This run uses the ASAP7 PDK with modified .lib files. The gates' delay, capacitance and power values were changed, so the results differ from those of the original ASAP7. The other PDK files (.lef, .gds, wire RC) are unchanged.

### config.mk
export PLATFORM = asap7
export DESIGN_NAME = i2s_stereo_serializer
export DESIGN_NICKNAME = d
export VERILOG_FILES = /design/src/rtl/audio_pkg.sv /design/src/rtl/i2s_bit_timer.sv /design/src/rtl/i2s_stereo_serializer.sv
export SDC_FILE = /design/constraint.sdc
export NUM_CORES = 1
export LEC_CHECK = 0
export BUFFER_PORTS_ARGS = -buffer_cell BUFx2_ASAP7_75t_R
export CORE_AREA = 1 1 10.9 11.1
export CORNER = WC
export CTS_CLUSTER_DIAMETER = 10
export CTS_CLUSTER_SIZE = 30
export DETAILED_ROUTE_END_ITERATION = 12
export DIE_AREA = 0 0 11.9 12.1
export PLACE_DENSITY = 0.75
export REMOVE_ABC_BUFFERS = 1
export SETUP_SLACK_MARGIN = 30.0
export SLEW_MARGIN = 10
export SYNTH_ARGS = -nofsm -noshare
export SYNTH_HDL_FRONTEND = slang
export SYNTH_HIERARCHICAL = 1
export SYNTH_MINIMUM_KEEP_SIZE = 0
export SYNTH_SLANG_ARGS = --single-unit
export WC_NLDM_LIB_FILES = /design/modified/asap7sc7p5t_AO_RVT_SS_nldm_211120.lib /design/modified/asap7sc7p5t_INVBUF_RVT_SS_nldm_220122.lib /design/modified/asap7sc7p5t_OA_RVT_SS_nldm_211120.lib /design/modified/asap7sc7p5t_SIMPLE_RVT_SS_nldm_211120.lib /design/modified/asap7sc7p5t_SEQ_RVT_SS_nldm_220123.lib
### constraint.sdc
# times in ps, capacitances in fF
create_clock -name clk -period 1260 [get_ports clk]
set_input_delay 252 -clock clk [delete_from_list [all_inputs] [get_ports clk]]
set_output_delay 252 -clock clk [all_outputs]
set_load 5 [all_outputs]
### src/rtl/audio_pkg.sv
// Shared audio constants and the serializer state encoding.
package audio_pkg;

  localparam int AUDIO_DATA_W  = 18;
  localparam int I2S_SLOT_BITS = 32;
  localparam int I2S_BCLK_DIV  = 16;

  typedef enum logic [1:0] {
    ST_IDLE  = 2'd0,
    ST_RUN   = 2'd1,
    ST_DRAIN = 2'd2
  } i2s_state_e;

endpackage

### src/rtl/i2s_bit_timer.sv
// BCLK divider and frame bit counter for the I2S serializer.
// Strobes describe the values the counters take on the next clk edge,
// so the parent can register its outputs in step with the counters.
module i2s_bit_timer import audio_pkg::*; #(
  parameter int BCLK_DIV  = I2S_BCLK_DIV,
  parameter int SLOT_BITS = I2S_SLOT_BITS,
  parameter int BIT_W     = $clog2(2*SLOT_BITS)
) (
  input  logic             clk,
  input  logic             rst,
  input  logic             clr,
  input  logic             adv,
  output logic [BIT_W-1:0] bit_nxt,
  output logic             fs_nxt,
  output logic             fall_nxt,
  output logic             bclk_nxt,
  output logic             last_cyc
);

  localparam int DIV_W = $clog2(BCLK_DIV);
  localparam logic [DIV_W-1:0] DIV_MAX  = DIV_W'(BCLK_DIV - 1);
  localparam logic [DIV_W-1:0] DIV_HALF = DIV_W'(BCLK_DIV / 2);
  localparam logic [BIT_W-1:0] BIT_MAX  = BIT_W'(2*SLOT_BITS - 1);

  logic [DIV_W-1:0] div_cnt_q, div_cnt_d;
  logic [BIT_W-1:0] bit_cnt_q, bit_cnt_d;

  // Next counter values: clear wins, bit_cnt steps only when div_cnt wraps.
  always_comb begin
    div_cnt_d = div_cnt_q;
    bit_cnt_d = bit_cnt_q;
    if (clr) begin
      div_cnt_d = '0;
      bit_cnt_d = '0;
    end else if (adv) begin
      if (div_cnt_q == DIV_MAX) begin
        div_cnt_d = '0;
        bit_cnt_d = (bit_cnt_q == BIT_MAX) ? '0 : bit_cnt_q + 1'b1;
      end else begin
        div_cnt_d = div_cnt_q + 1'b1;
      end
    end
  end

  // Counter registers.
  always_ff @(posedge clk) begin
    if (rst) begin
      div_cnt_q <= '0;
      bit_cnt_q <= '0;
    end else begin
      div_cnt_q <= div_cnt_d;
      bit_cnt_q <= bit_cnt_d;
    end
  end

  assign bit_nxt  = bit_cnt_d;
  assign fall_nxt = (div_cnt_d == '0);
  assign fs_nxt   = (div_cnt_d == '0) && (bit_cnt_d == '0);
  assign bclk_nxt = (div_cnt_d >= DIV_HALF);
  assign last_cyc = (div_cnt_q == DIV_MAX) && (bit_cnt_q == BIT_MAX);

endmodule

### src/rtl/i2s_stereo_serializer.sv
// Paces the stereo mixer and serialises its left/right results as I2S.
//
// state    | meaning
// ---------+-----------------------------------------------------------
// ST_IDLE  | counters and outputs held at 0, waiting for enable
// ST_RUN   | frames emitted back to back, FS latches data, pulses calcul_en
// ST_DRAIN | enable dropped: finish current frame, then IDLE or back to RUN
module i2s_stereo_serializer import audio_pkg::*; #(
  parameter int DATA_W    = AUDIO_DATA_W,
  parameter int BCLK_DIV  = I2S_BCLK_DIV,
  parameter int SLOT_BITS = I2S_SLOT_BITS
) (
  input  logic              clk,
  input  logic              rst,
  input  logic              enable,
  input  logic [DATA_W-1:0] data_in_right,
  input  logic [DATA_W-1:0] data_in_left,
  output logic              calcul_en,
  output logic              i2s_bclk,
  output logic              i2s_lrck,
  output logic              i2s_sdata,
  output logic              running
);

  localparam int BIT_W = $clog2(2*SLOT_BITS);
  localparam logic [BIT_W-1:0] RIGHT_START = BIT_W'(SLOT_BITS);

  i2s_state_e        state_q, state_d;
  logic [DATA_W-1:0] sh_q, sh_d;
  logic [DATA_W-1:0] right_q, right_d;
  logic              calcul_en_q, calcul_en_d;
  logic              bclk_q, bclk_d;
  logic              lrck_q, lrck_d;
  logic              sdata_q, sdata_d;
  logic              running_q, running_d;

  logic [BIT_W-1:0]  bit_nxt;
  logic              fs_nxt, fall_nxt, bclk_nxt, last_cyc;
  logic              active;

  // Counters stay cleared whenever the next state is IDLE; they only
  // advance out of a non-IDLE state, so the first RUN cycle is FS.
  i2s_bit_timer #(
    .BCLK_DIV  (BCLK_DIV),
    .SLOT_BITS (SLOT_BITS),
    .BIT_W     (BIT_W)
  ) u_timer (
    .clk      (clk),
    .rst      (rst),
    .clr      (state_d == ST_IDLE),
    .adv      (state_q != ST_IDLE),
    .bit_nxt  (bit_nxt),
    .fs_nxt   (fs_nxt),
    .fall_nxt (fall_nxt),
    .bclk_nxt (bclk_nxt),
    .last_cyc (last_cyc)
  );

  // Next state: a drop of enable is only acted on at the frame's last cycle.
  always_comb begin
    state_d = state_q;
    case (state_q)
      ST_IDLE:  if (enable) state_d = ST_RUN;
      ST_RUN:   if (!enable) state_d = ST_DRAIN;
      ST_DRAIN: if (last_cyc) state_d = enable ? ST_RUN : ST_IDLE;
      default:  state_d = ST_IDLE;
    endcase
  end

  assign active = (state_d != ST_IDLE);

  // Output and shift logic, computed from the next counter values so the
  // registered outputs line up with the registered counters.
  always_comb begin
    calcul_en_d = active && fs_nxt;
    bclk_d      = active && bclk_nxt;
    lrck_d      = active && (bit_nxt >= RIGHT_START);
    running_d   = active;
    sh_d        = sh_q;
    right_d     = right_q;
    sdata_d     = sdata_q;
    if (!active) begin
      sh_d    = '0;
      right_d = '0;
      sdata_d = 1'b0;
    end else if (fall_nxt) begin
      if (fs_nxt) begin
        // Left goes straight into the shifter; right waits for its slot.
        sh_d    = data_in_left;
        right_d = data_in_right;
        sdata_d = 1'b0;
      end else if (bit_nxt == RIGHT_START) begin
        sh_d    = right_q;
        sdata_d = 1'b0;
      end else begin
        // Zero fill empties the shifter after DATA_W bits, padding the slot.
        sdata_d = sh_q[DATA_W-1];
        sh_d    = {sh_q[DATA_W-2:0], 1'b0};
      end
    end
  end

  // State, data and output registers.
  always_ff @(posedge clk) begin
    if (rst) begin
      state_q     <= ST_IDLE;
      sh_q        <= '0;
      right_q     <= '0;
      calcul_en_q <= 1'b0;
      bclk_q      <= 1'b0;
      lrck_q      <= 1'b0;
      sdata_q     <= 1'b0;
      running_q   <= 1'b0;
    end else begin
      state_q     <= state_d;
      sh_q        <= sh_d;
      right_q     <= right_d;
      calcul_en_q <= calcul_en_d;
      bclk_q      <= bclk_d;
      lrck_q      <= lrck_d;
      sdata_q     <= sdata_d;
      running_q   <= running_d;
    end
  end

  assign calcul_en = calcul_en_q;
  assign i2s_bclk  = bclk_q;
  assign i2s_lrck  = lrck_q;
  assign i2s_sdata = sdata_q;
  assign running   = running_q;

endmodule

### asap7_excerpts/config.mk
# Excerpt of asap7/config.mk
# The design's config.mk overrides what is set with ?=.
export DONT_USE_CELLS          = *x1p*_ASAP7* *xp*_ASAP7*
export DONT_USE_CELLS          += SDF* ICG*
export IO_PLACER_H             ?= M4
export IO_PLACER_V             ?= M5
export MIN_ROUTING_LAYER       ?= M2
export MIN_CLK_ROUTING_LAYER   ?= M4
export MAX_ROUTING_LAYER       ?= M7
### asap7_excerpts/tech.lef
# Excerpt of asap7/lef/asap7_tech_1x_201209.lef
LAYER M2
  TYPE ROUTING ;
  DIRECTION HORIZONTAL ;
  WIDTH 0.018 ;
  PITCH 0.045 0.036 ;
END M2
LAYER M3
  TYPE ROUTING ;
  DIRECTION VERTICAL ;
  PITCH 0.036 ;
  WIDTH 0.018 ;
END M3
LAYER M4
  TYPE ROUTING ;
  DIRECTION HORIZONTAL ;
  PITCH 0.048 ;
  WIDTH 0.024 ;
END M4
LAYER M5
  TYPE ROUTING ;
  DIRECTION VERTICAL ;
  PITCH 0.048 ;
  WIDTH 0.024 ;
END M5
LAYER M6
  TYPE ROUTING ;
  DIRECTION HORIZONTAL ;
  PITCH 0.064 ;
  WIDTH 0.032 ;
END M6
LAYER M7
  TYPE ROUTING ;
  DIRECTION VERTICAL ;
  PITCH 0.064 ;
  WIDTH 0.032 ;
  TYPE ROUTING ;
  DIRECTION VERTICAL ;
END M7
# Excerpt of asap7/lef/asap7sc7p5t_28_R_1x_220121a.lef
SITE asap7sc7p5t
  CLASS CORE ;
  SIZE 0.054 BY 0.270 ;
END asap7sc7p5t
### asap7_excerpts/setRC.tcl
# Excerpt of asap7/setRC.tcl
# kohm/um and fF/um, for estimates until the routed wires are extracted.
set_layer_rc -layer M2 -resistance 4.62311E-02 -capacitance 1.84542E-01
set_layer_rc -layer M3 -resistance 3.63251E-02 -capacitance 1.53955E-01
set_layer_rc -layer M4 -resistance 2.03083E-02 -capacitance 1.89434E-01
set_layer_rc -layer M5 -resistance 1.93005E-02 -capacitance 1.71593E-01
set_layer_rc -layer M6 -resistance 1.18619E-02 -capacitance 1.76146E-01
set_layer_rc -layer M7 -resistance 1.25311E-02 -capacitance 1.47030E-01
set_wire_rc -signal -resistance 3.23151E-02 -capacitance 1.73323E-01
set_wire_rc -clock -resistance 5.13971E-02 -capacitance 1.44549E-01
### asap7_excerpts/modified/cells.lib
/* Modified .lib (not the original ASAP7 values) */
/* Excerpt of the modified library that the flow read. It holds, for a selection of cell families,
   the type with the most total area after synthesis. It also covers part of the worst setup path
   after layout. Some of that path's arcs have their delay table, with only the index points near
   the path's slews and loads. Where several tables fit an arc's edges, the slowest sets its delay;
   tables that set no delay on this path are left out. Further tables are examples, with their first
   few index points only. Units and nominal conditions, the same in each file, are given once. Other
   cells, attributes and tables are omitted. */
/* /design/modified/asap7sc7p5t_AO_RVT_SS_nldm_211120.lib (modified) */
library (asap7sc7p5t_AO_RVT_SS_nldm_211120) {
  delay_model : table_lookup;
  capacitive_load_unit (1,ff);
  leakage_power_unit : "1pW";
  time_unit : "1ps";
  voltage_unit : "1V";
  nom_voltage : 0.63;
  lu_table_template (delay_template_7x7_x1) {
    variable_1 : input_net_transition;
    variable_2 : total_output_net_capacitance;
  }
  power_lut_template (power_template_7x7_x1) {
    variable_1 : input_transition_time;
    variable_2 : total_output_net_capacitance;
  }
  cell (AOI221x1_ASAP7_75t_R) {
    area : 0.20412;
    leakage_power () {
      value : 2167.49;
    }
    pin (Y) {
      direction : output;
      function : "(!A1 * !B1 * !C) + (!A1 * !B2 * !C) + (!A2 * !B1 * !C) + (!A2 * !B2 * !C)";
      timing () {
        related_pin : "B1";
        timing_sense : negative_unate;
        timing_type : combinational;
        when : "(A1 * !A2 * B2 * !C)";
        cell_fall (delay_template_7x7_x1) {
          index_1 ("40, 80, 160");
          index_2 ("0.72, 1.44");
          values ( \
            "38.4494, 47.153", \
            "51.4034, 62.975", \
            "70.248, 85.3474" \
          );
        }
      }
      internal_power () {
        related_pin : "C";
        when : "(!A1 * !A2 * !B1 * !B2)";
        rise_power (power_template_7x7_x1) {
          index_1 ("5, 10");
          index_2 ("0.72, 1.44");
          values ( \
            "0.209048, 0.211302", \
            "0.207515, 0.208305" \
          );
        }
      }
    }
    pin (A1) {
      direction : input;
      capacitance : 0.689542;
    }
    pin (A2) {
      direction : input;
      capacitance : 0.651612;
    }
    pin (B1) {
      direction : input;
      capacitance : 0.690593;
    }
    pin (B2) {
      direction : input;
      capacitance : 0.657076;
    }
    pin (C) {
      direction : input;
      capacitance : 0.685962;
    }
  }
}
/* /design/modified/asap7sc7p5t_INVBUF_RVT_SS_nldm_220122.lib (modified) */
library (asap7sc7p5t_INVBUF_RVT_SS_nldm_211120) {
  lu_table_template (delay_template_7x7_x1) {
    variable_1 : input_net_transition;
    variable_2 : total_output_net_capacitance;
  }
  cell (BUFx6f_ASAP7_75t_R) {
    area : 0.1458;
    leakage_power () {
      value : 6676.1;
    }
    pin (Y) {
      direction : output;
      function : "A";
      timing () {
        related_pin : "A";
        timing_sense : positive_unate;
        timing_type : combinational;
        cell_rise (delay_template_7x7_x1) {
          index_1 ("160, 320");
          index_2 ("5.76, 11.52");
          values ( \
            "109.702, 122.769", \
            "143.12, 157.18" \
          );
        }
      }
    }
    pin (A) {
      direction : input;
      capacitance : 0.873007;
    }
  }
  cell (INVx1_ASAP7_75t_R) {
    area : 0.04374;
    leakage_power () {
      value : 947.592;
    }
    pin (Y) {
      direction : output;
      function : "!A";
      timing () {
        related_pin : "A";
        timing_sense : negative_unate;
        timing_type : combinational;
        cell_fall (delay_template_7x7_x1) {
          index_1 ("20, 40, 80");
          index_2 ("0.72, 1.44, 2.88, 5.76, 11.52");
          values ( \
            "13.8542, 17.9537, 25.229, 39.7481, 68.6785", \
            "18.6814, 24.4748, 33.2012, 47.7074, 76.5734", \
            "25.1936, 33.5451, 45.7889, 63.7978, 92.933" \
          );
        }
      }
    }
    pin (A) {
      direction : input;
      capacitance : 0.601917;
    }
  }
}
/* /design/modified/asap7sc7p5t_OA_RVT_SS_nldm_211120.lib (modified) */
library (asap7sc7p5t_OA_RVT_SS_nldm_211120) {
  lu_table_template (delay_template_7x7_x1) {
    variable_1 : input_net_transition;
    variable_2 : total_output_net_capacitance;
  }
  power_lut_template (power_template_7x7_x1) {
    variable_1 : input_transition_time;
    variable_2 : total_output_net_capacitance;
  }
  cell (OA211x2_ASAP7_75t_R) {
    area : 0.11664;
    leakage_power () {
      value : 3838.47;
    }
    pin (Y) {
      direction : output;
      function : "(A1 * B * C) + (A2 * B * C)";
      internal_power () {
        related_pin : "C";
        when : "(!A1 * A2 * B)";
        rise_power (power_template_7x7_x1) {
          index_1 ("5, 10");
          index_2 ("1.44, 2.88");
          values ( \
            "0.188907, 0.193858", \
            "0.188019, 0.192984" \
          );
        }
      }
    }
    pin (A1) {
      direction : input;
      capacitance : 0.343914;
    }
    pin (A2) {
      direction : input;
      capacitance : 0.365866;
    }
    pin (B) {
      direction : input;
      capacitance : 0.277356;
    }
    pin (C) {
      direction : input;
      capacitance : 0.285119;
    }
  }
  cell (OA21x2_ASAP7_75t_R) {
    area : 0.10206;
    pin (Y) {
      direction : output;
      function : "(A1 * B) + (A2 * B)";
      timing () {
        related_pin : "B";
        timing_sense : positive_unate;
        timing_type : combinational;
        when : "(A1 * !A2)";
        cell_fall (delay_template_7x7_x1) {
          index_1 ("40, 80");
          index_2 ("1.44, 2.88");
          values ( \
            "64.1875, 71.9853", \
            "81.7492, 90.0179" \
          );
        }
      }
    }
    pin (A1) {
      direction : input;
      capacitance : 0.389884;
    }
    pin (A2) {
      direction : input;
      capacitance : 0.412622;
    }
    pin (B) {
      direction : input;
      capacitance : 0.404022;
    }
  }
}
/* /design/modified/asap7sc7p5t_SIMPLE_RVT_SS_nldm_211120.lib (modified) */
library (asap7sc7p5t_SIMPLE_RVT_SS_nldm_211120) {
  lu_table_template (delay_template_7x7_x1) {
    variable_1 : input_net_transition;
    variable_2 : total_output_net_capacitance;
  }
  cell (AND3x1_ASAP7_75t_R) {
    area : 0.08748;
    leakage_power () {
      value : 1824.44;
    }
    pin (Y) {
      direction : output;
      function : "(A * B * C)";
    }
    pin (A) {
      direction : input;
      capacitance : 0.477341;
    }
    pin (B) {
      direction : input;
      capacitance : 0.444686;
    }
    pin (C) {
      direction : input;
      capacitance : 0.443998;
    }
  }
  cell (AND4x1_ASAP7_75t_R) {
    area : 0.10206;
    pin (Y) {
      direction : output;
      function : "(A * B * C * D)";
      timing () {
        related_pin : "C";
        timing_sense : positive_unate;
        timing_type : combinational;
        cell_rise (delay_template_7x7_x1) {
          index_1 ("10, 20, 40, 80");
          index_2 ("5.76, 11.52");
          values ( \
            "125.516, 183.319", \
            "128.672, 186.499", \
            "134.598, 192.42", \
            "146.019, 203.909" \
          );
        }
      }
    }
    pin (A) {
      direction : input;
      capacitance : 0.481163;
    }
    pin (B) {
      direction : input;
      capacitance : 0.444519;
    }
    pin (C) {
      direction : input;
      capacitance : 0.441359;
    }
    pin (D) {
      direction : input;
      capacitance : 0.458038;
    }
  }
  cell (NAND2x1_ASAP7_75t_R) {
    area : 0.08748;
    leakage_power () {
      value : 938.308;
    }
    pin (Y) {
      direction : output;
      function : "(!A) + (!B)";
    }
    pin (A) {
      direction : input;
      capacitance : 0.684425;
    }
    pin (B) {
      direction : input;
      capacitance : 0.684089;
    }
  }
  cell (NAND2x2_ASAP7_75t_R) {
    area : 0.1458;
    pin (Y) {
      direction : output;
      function : "(!A) + (!B)";
      timing () {
        related_pin : "B";
        timing_sense : negative_unate;
        timing_type : combinational;
        cell_rise (delay_template_7x7_x1) {
          index_1 ("20, 40");
          index_2 ("1.44, 2.88, 5.76");
          values ( \
            "25.6743, 32.6192, 46.5388", \
            "33.7398, 42.8874, 57.253" \
          );
        }
      }
    }
    pin (A) {
      direction : input;
      capacitance : 1.3255;
    }
    pin (B) {
      direction : input;
      capacitance : 1.4141;
    }
  }
  cell (NOR2x1_ASAP7_75t_R) {
    area : 0.08748;
    leakage_power () {
      value : 2082.9;
    }
    pin (Y) {
      direction : output;
      function : "(!A * !B)";
      timing () {
        related_pin : "B";
        timing_sense : negative_unate;
        timing_type : combinational;
        cell_rise (delay_template_7x7_x1) {
          index_1 ("20, 40, 80");
          index_2 ("0.72, 1.44");
          values ( \
            "18.6606, 24.0092", \
            "23.1573, 30.3539", \
            "28.7204, 38.1856" \
          );
        }
      }
    }
    pin (A) {
      direction : input;
      capacitance : 1.00602;
    }
    pin (B) {
      direction : input;
      capacitance : 1.02255;
    }
  }
  cell (OR2x2_ASAP7_75t_R) {
    area : 0.08748;
    pin (Y) {
      direction : output;
      function : "(A) + (B)";
      timing () {
        related_pin : "B";
        timing_sense : positive_unate;
        timing_type : combinational;
        cell_rise (delay_template_7x7_x1) {
          index_1 ("40, 80");
          index_2 ("1.44, 2.88");
          values ( \
            "38.9747, 44.4532", \
            "49.8206, 55.533" \
          );
        }
      }
    }
    pin (A) {
      direction : input;
      capacitance : 0.41154;
    }
    pin (B) {
      direction : input;
      capacitance : 0.423534;
    }
  }
  cell (OR3x1_ASAP7_75t_R) {
    area : 0.08748;
    leakage_power () {
      value : 1586.3;
    }
    pin (Y) {
      direction : output;
      function : "(A) + (B) + (C)";
    }
    pin (A) {
      direction : input;
      capacitance : 0.477786;
    }
    pin (B) {
      direction : input;
      capacitance : 0.444486;
    }
    pin (C) {
      direction : input;
      capacitance : 0.444939;
    }
  }
  cell (XNOR2x2_ASAP7_75t_R) {
    area : 0.16038;
    leakage_power () {
      value : 4034.35;
    }
    pin (Y) {
      direction : output;
      function : "(A * B) + (!A * !B)";
      timing () {
        related_pin : "A";
        timing_sense : positive_unate;
        timing_type : combinational;
        when : "B";
        cell_rise (delay_template_7x7_x1) {
          index_1 ("5, 10");
          index_2 ("1.44, 2.88, 5.76");
          values ( \
            "35.1262, 41.6088, 52.8095", \
            "36.584, 43.0688, 54.2707" \
          );
        }
      }
    }
    pin (A) {
      direction : input;
      capacitance : 0.703709;
    }
    pin (B) {
      direction : input;
      capacitance : 0.669857;
    }
  }
}
/* /design/modified/asap7sc7p5t_SEQ_RVT_SS_nldm_220123.lib (modified) */
library (asap7sc7p5t_SEQ_RVT_SS_nldm_220123) {
  lu_table_template (delay_template_7x7) {
    variable_1 : input_net_transition;
    variable_2 : total_output_net_capacitance;
  }
  power_lut_template (passive_power_template_7x1) {
    variable_1 : input_transition_time;
  }
  cell (DFFHQNx1_ASAP7_75t_R) {
    area : 0.2916;
    leakage_power () {
      value : 3431.58;
    }
    pin (QN) {
      direction : output;
      function : "IQN";
      timing () {
        related_pin : "CLK";
        timing_sense : non_unate;
        timing_type : rising_edge;
        cell_fall (delay_template_7x7) {
          index_1 ("40, 80, 160, 320");
          index_2 ("2.88, 5.76");
          values ( \
            "135.42, 160.574", \
            "149.445, 174.596", \
            "169.138, 194.291", \
            "196.705, 221.932" \
          );
        }
      }
    }
    pin (CLK) {
      direction : input;
      capacitance : 0.330512;
      internal_power () {
        when : "(!D * !QN)";
        fall_power (passive_power_template_7x1) {
          index_1 ("5, 10");
          values ( \
            "0.731109, 0.727702" \
          );
        }
      }
    }
    pin (D) {
      direction : input;
      capacitance : 0.388297;
    }
    ff (IQN,IQNN) {
      clocked_on : "CLK";
      next_state : "!D";
    }
  }
}
# results with the modified .lib
# Use of the excerpt's cells after synthesis
[synth_cell_usage]
columns = ["cell_type", "count", "area_um2"]
rows = [
  ["DFFHQNx1", 53, 15.455],
  ["AOI221x1", 24, 4.899],
  ["OA211x2", 29, 3.383],
  ["NAND2x1", 34, 2.974],
  ["BUFx6f", 18, 2.624],
  ["OR3x1", 23, 2.012],
  ["NOR2x1", 16, 1.400],
  ["INVx1", 24, 1.050],
  ["AND3x1", 7, 0.612],
  ["OR2x2", 6, 0.525],
  ["OA21x2", 4, 0.408],
  ["XNOR2x2", 2, 0.321],
  ["NAND2x2", 1, 0.146],
  ["AND4x1", 1, 0.102],
  ["other types (19)", 64, 6.896],
  ["all cells", 306, 42.807],
]

# Worst setup path after layout, arc by arc
# Extracted parasitics: loads include the wires, and delays are computed at the effective capacitance, not at the whole load.
[layout_launch]
path_type = "reg2reg"
launch_clock_arrival_ps = 157.4
[layout_path_arcs]
columns = ["cell_type", "pins", "edges", "input_wire_delay_ps", "in_slew_ps", "output_load_fF", "arc_delay_ps", "out_arrival_ps"]
rows = [
  ["DFFHQNx1", "CLK->QN", "rise->fall", 0.0, 112.8, 3.17, 160.0, 317.5],
  ["OR4x2", "B->Y", "fall->fall", 0.2, 77.0, 3.69, 94.9, 412.6],
  ["NOR3x1", "A->Y", "fall->rise", 0.4, 42.3, 1.58, 32.4, 445.4],
  ["OR2x2", "B->Y", "rise->rise", 0.2, 44.6, 1.51, 40.5, 486.1],
  ["AO31x2", "A3->Y", "rise->rise", 0.1, 21.0, 6.84, 68.8, 555.0],
  ["INVx1", "A->Y", "rise->fall", 0.7, 75.7, 3.67, 49.1, 604.8],
  ["OA21x2", "B->Y", "fall->fall", 0.4, 56.8, 2.04, 74.8, 680.0],
  ["NAND2x2", "B->Y", "fall->rise", 0.1, 37.5, 1.52, 33.2, 713.3],
  ["INVx1", "A->Y", "rise->fall", 0.1, 51.6, 1.56, 27.8, 741.2],
  ["NOR2x1", "B->Y", "fall->rise", 0.1, 29.4, 0.60, 19.7, 761.0],
  ["AND4x1", "C->Y", "rise->rise", 0.0, 23.5, 10.82, 178.7, 939.7],
  ["BUFx6f", "A->Y", "rise->rise", 1.6, 263.3, 6.84, 133.6, 1074.9],
  ["AOI221x1", "B1->Y", "rise->fall", 0.7, 56.5, 0.76, 44.3, 1120.0],
  ["AOI221x1", "B2->Y", "fall->rise", 0.1, 92.2, 0.47, 40.2, 1160.3],
]
[layout_capture]
t_arrival_ps = 1160.3
t_required_ps = 1385.0
setup_slack_ps = 224.7

# results with the modified .lib
==> impl.org <==
** Die
- In this run the count of I/O pins placed on the die edge is 44.
- Die outline area :: roughly 140 µm²
- Initial cell density of the core :: 0.4360
- Measured along the x axis, the die boundary spans around 12 µm.
- In this run the vertical extent of the chip is between 10 and 15 µm.
- Area of the core :: ~98 µm²
- Rows :: 37

** Worst setup path
- Required time of the worst setup path :: 1385 ps
- For flop-to-flop paths, the worst setup slack is about 220 ps.
- Crit path buf inv count :: 3
- Chain of cells forming the critical path :: OR4x2 > NOR3x1 > OR2x2 > AO31x2 > INVx1 > OA21x2 > NAND2x2 > INVx1 > NOR2x1 > AND4x1 > BUFx6f > AOI221x1 > AOI221x1
- Class of the most critical setup path :: register to register
- Data arrival time of the critical path :: ~1200 ps
- RR Startpoint :: u_timer/bit_cnt_q[0]$_SDFF_PP0_
- Grouping stages by cell kind, the critical path spends the most delay in simple AND/OR/NAND/NOR gates.
- STA classifies the critical path endpoint as a register.
- Launching element of the worst setup path :: u_timer/bit_cnt_q[0]$_SDFF_PP0_
- Largest driver fanout on the critical path :: 16
- The largest single stage delay on the critical path is around 180 ps.
- STA classifies the critical path startpoint as a register.
- Cell type of the slowest stage on the worst timing path :: AND4x1

** STA
- The number of pins exceeding their max-slew limit in the final report was 0.
- Clock period minus worst slack :: 1035 ps
- Final TNS setup :: 0 ps
- Endpoints failing hold :: 0
- For the pin with the worst max-slew slack, the measured transition is ~260 ps.
- Final critical-path setup slack :: 224.7 ps
- Setup repair after global routing left no endpoint under its margin.
- Worst max-slew margin expressed relative to the limit :: 0.1769
- Worst hold slack across all endpoints :: approximately 110 ps
- Upper clock frequency limit :: between 900 and 1000 MHz
- Count of endpoints failing setup in the final report :: 0
- Period utilization :: 0.8216
- Between clock sinks in the finished design, the worst skew comes to between 15 and 20 ps.

** Finish
- At the end of the flow, the number of nets in the layout was 355.
- The area growth from synthesis to layout is 3.712%.
- 0 antenna diodes ended up in the layout.
- Once layout is complete, the utilization of the core stands at 0.4522.
- After filler insertion, the fill cell instance count of the layout stands at between 500 and 600.
- Share of final-layout standard cells stronger than drive strength 1 :: 0.3470

** Pwr
- Leakage :: ~570 nW
- Max IR drop VDD :: ~800 µV
- Overall power consumption after layout is estimated at roughly 0.11 mW.
- Dividing total power by cell area gives a power density of roughly 2500 mW/mm².

** Synthesis
- During synthesis, Yosys emitted a total of 33 warnings.
- Counting every instance in the synthesized netlist gives 306.
- Fraction of the yosys area taken by sequential cells :: 0.3610
- Post-synth top area cell :: DFFHQNx1
- By area the synthesized netlist is led by DFFHQNx1 (36%), AOI221x1 (11%), OA211x2 (7.9%).
- Post-synthesis instance area :: about 43 µm²
- Synth cell types :: 33
- Each instance of the synthesized netlist takes up on average between 0.1 and 0.15 µm².
- Area share of the largest cell type after synthesis :: 0.3610
- #FFs+latches synth :: 53

** Placement
- Final weighted congestion in routability-driven placement :: between 0.5 and 0.6
- Pre-CTS setup slack :: roughly 220 ps
- Number of buffers inserted by port buffering :: 43
- HPWL reported at the end of detailed placement :: around 500 µm

** Clock tree
- Clk sink count :: 53
- Post-cts resize count :: 0
- TritonCTS built the clock tree.
- Total clock buffers created by CTS :: 5
- In this run the clock root is driven by a BUFx2.
- Post-CTS repair timing setup buffer count :: 0
- The number of hold buffers added after CTS was 0.
- Clock network latency to the later pin of the worst-skew pair :: between 150 and 200 ps
- Max H-tree Level :: 2
- Clock-pin slew was measured on the worst setup and hold paths at approximately 110 ps.
- Maximum clock insertion buffer count :: 2

** Drt
- Using the TritonRoute via totals, the vias-per-cell ratio works out to 7.051.
- WL/cell :: 1.859 µm
- Detailed Route WL :: ~730 µm
- Detailed routing inserted a total of about 2.8k vias.
- Total DRC errors in the routed layout :: 0
- Drt pass-1 iters :: 4
- In this run, the number of DRC markers left after iteration 0 of detailed routing was 89.
- Once detail routing completed, the nets flagged for antenna violations numbered 0.

** Worst hold path
- The worst hold path begins at sh_q[16]$_SDFFE_PP0P_.
- The worst hold path belongs to the class register to register.

** Run status
- The flow ran to the end, and the final reports show no timing, DRC or antenna violations.

** Job
- Number of maximum-capacitance violations :: 0

** GRT
- The via count of the first global-routing pass is ~2.6k.
- Global routing finished with a remaining overflow of 0.
- Entering global routing, the biggest net connects 56 pins.
- The first global-routing pass estimated approximately 1200 µm of wire.
- Global-route total usage across every layer :: 0.06248
per-stage QoR:
stage	area [µm²]	std cells
floorplan	37.85	262
global placement	43.73	383
detailed placement	43.73	383
CTS	44.40	391
global route	44.40	391
finish	44.40	391
registers in the layout, indices dropped and copies added, names as in the netlist:
register           flops
i2s_sdata              1
sh_q                  18
state_q                2
running                1
right_q               18
u_timer/div_cnt_q      4
calcul_en              1
i2s_bclk               1
u_timer/bit_cnt_q      6
i2s_lrck               1
cell usage in the layout (no fill, tap or decap), types with 2 or more instances in the layout:
cell type,count
OR4x1,16
OAI21x1,2
NAND2x1,34
AOI21x1,2
AND2x2,4
OA211x2,29
OR2x2,6
NOR2x1,16
XOR2x2,2
NOR3x1,2
OR4x2,2
BUFx2,49
OA21x2,4
AND3x1,7
INVx1,24
XNOR2x2,2
DFFHQNx1,53
OR3x1,23
AOI221x1,24
BUFx6f,4
worst register-to-register path, stage delays in order (launching register included):
cell,delay [ps]
DFFHQNx1,160
OR4x2,95
NOR3x1,33
OR2x2,41
AO31x2,69
INVx1,50
OA21x2,75
NAND2x2,33
INVx1,28
NOR2x1,20
AND4x1,179
BUFx6f,135
AOI221x1,45
AOI221x1,40
cells in the mapped netlist:
master and instances:
XOR2x2 2, AO31x2 1, OA21x2 4, OR4x1 16, OR4x2 2, BUFx2 22
OR2x4 1, OA211x2 29, OAI21x1 2, AOI221x1 24, AO221x2 1, AND5x2 1
DFFHQNx1 53, BUFx3 1, AND2x2 4, OR3x1 23, INVx1 24, AO21x1 1
NOR3x1 2, AND4x1 1, BUFx4f 1, XNOR2x2 2, AO221x1 1, INVx4 1
BUFx12f 2, AND5x1 1, NOR2x1 16, BUFx6f 18, AOI21x1 2, NAND2x1 34
OR2x2 6, AND3x1 7, NAND2x2 1
power breakdown:
part	total, mW	internal, mW	switching [mW]	leakage [nW]
Sequential	0.0735	0.0714	0.00195	155
Combinational	0.0209	0.0115	0.00898	401
Clock	0.0173	0.00757	0.00974	11.5
Total	0.112	0.0905	0.0207	567
kinds of logic (layout without fill, tap and decap cells):
logic type,after synthesis,count (layout),synth area share
and+or+nand+nor,115,115,0.2531
buffers and inverters,69,80,0.1424
AOI/OAI and AO/OA,65,65,0.2285
DFF,53,53,0.3610
xor gates and xnor gates,4,4,0.01499
routing by layer:
layer	global-route usage	up-vias	wire, µm	part of all wire
M7	0	-	0	0
M6	0	0	0	0
M5	0.02587	0	36	0.050
M4	0.01907	34	52	0.072
M3	0.1118	134	332	0.46
M2	0.1519	1498	306	0.42
M1	-	1091	-	-
final cells by class:
type / count / area, µm² / share of cell area
well taps: 74 / 2.158 / 0.04860
inverters: 25 / 1.137 / 0.02562
clock inverters: 1 / 0.05832 / 0.001314
repair buffers: 47 / 3.718 / 0.08374
clock buffers: 7 / 0.6124 / 0.01379
multi-input cells: 184 / 21.26 / 0.4788
flip-flops and latches: 53 / 15.45 / 0.3481
worst paths after layout:
check | to | cells past startpoint
min | sh_q[16]$_SDFFE_PP0P_ | 1
min reg2reg | sh_q[16]$_SDFFE_PP0P_ | 1
max | sh_q[15]$_SDFFE_PP0P_ | 13
max reg2reg | sh_q[15]$_SDFFE_PP0P_ | 13
Note: power is estimated with default switching activity, not from simulation.
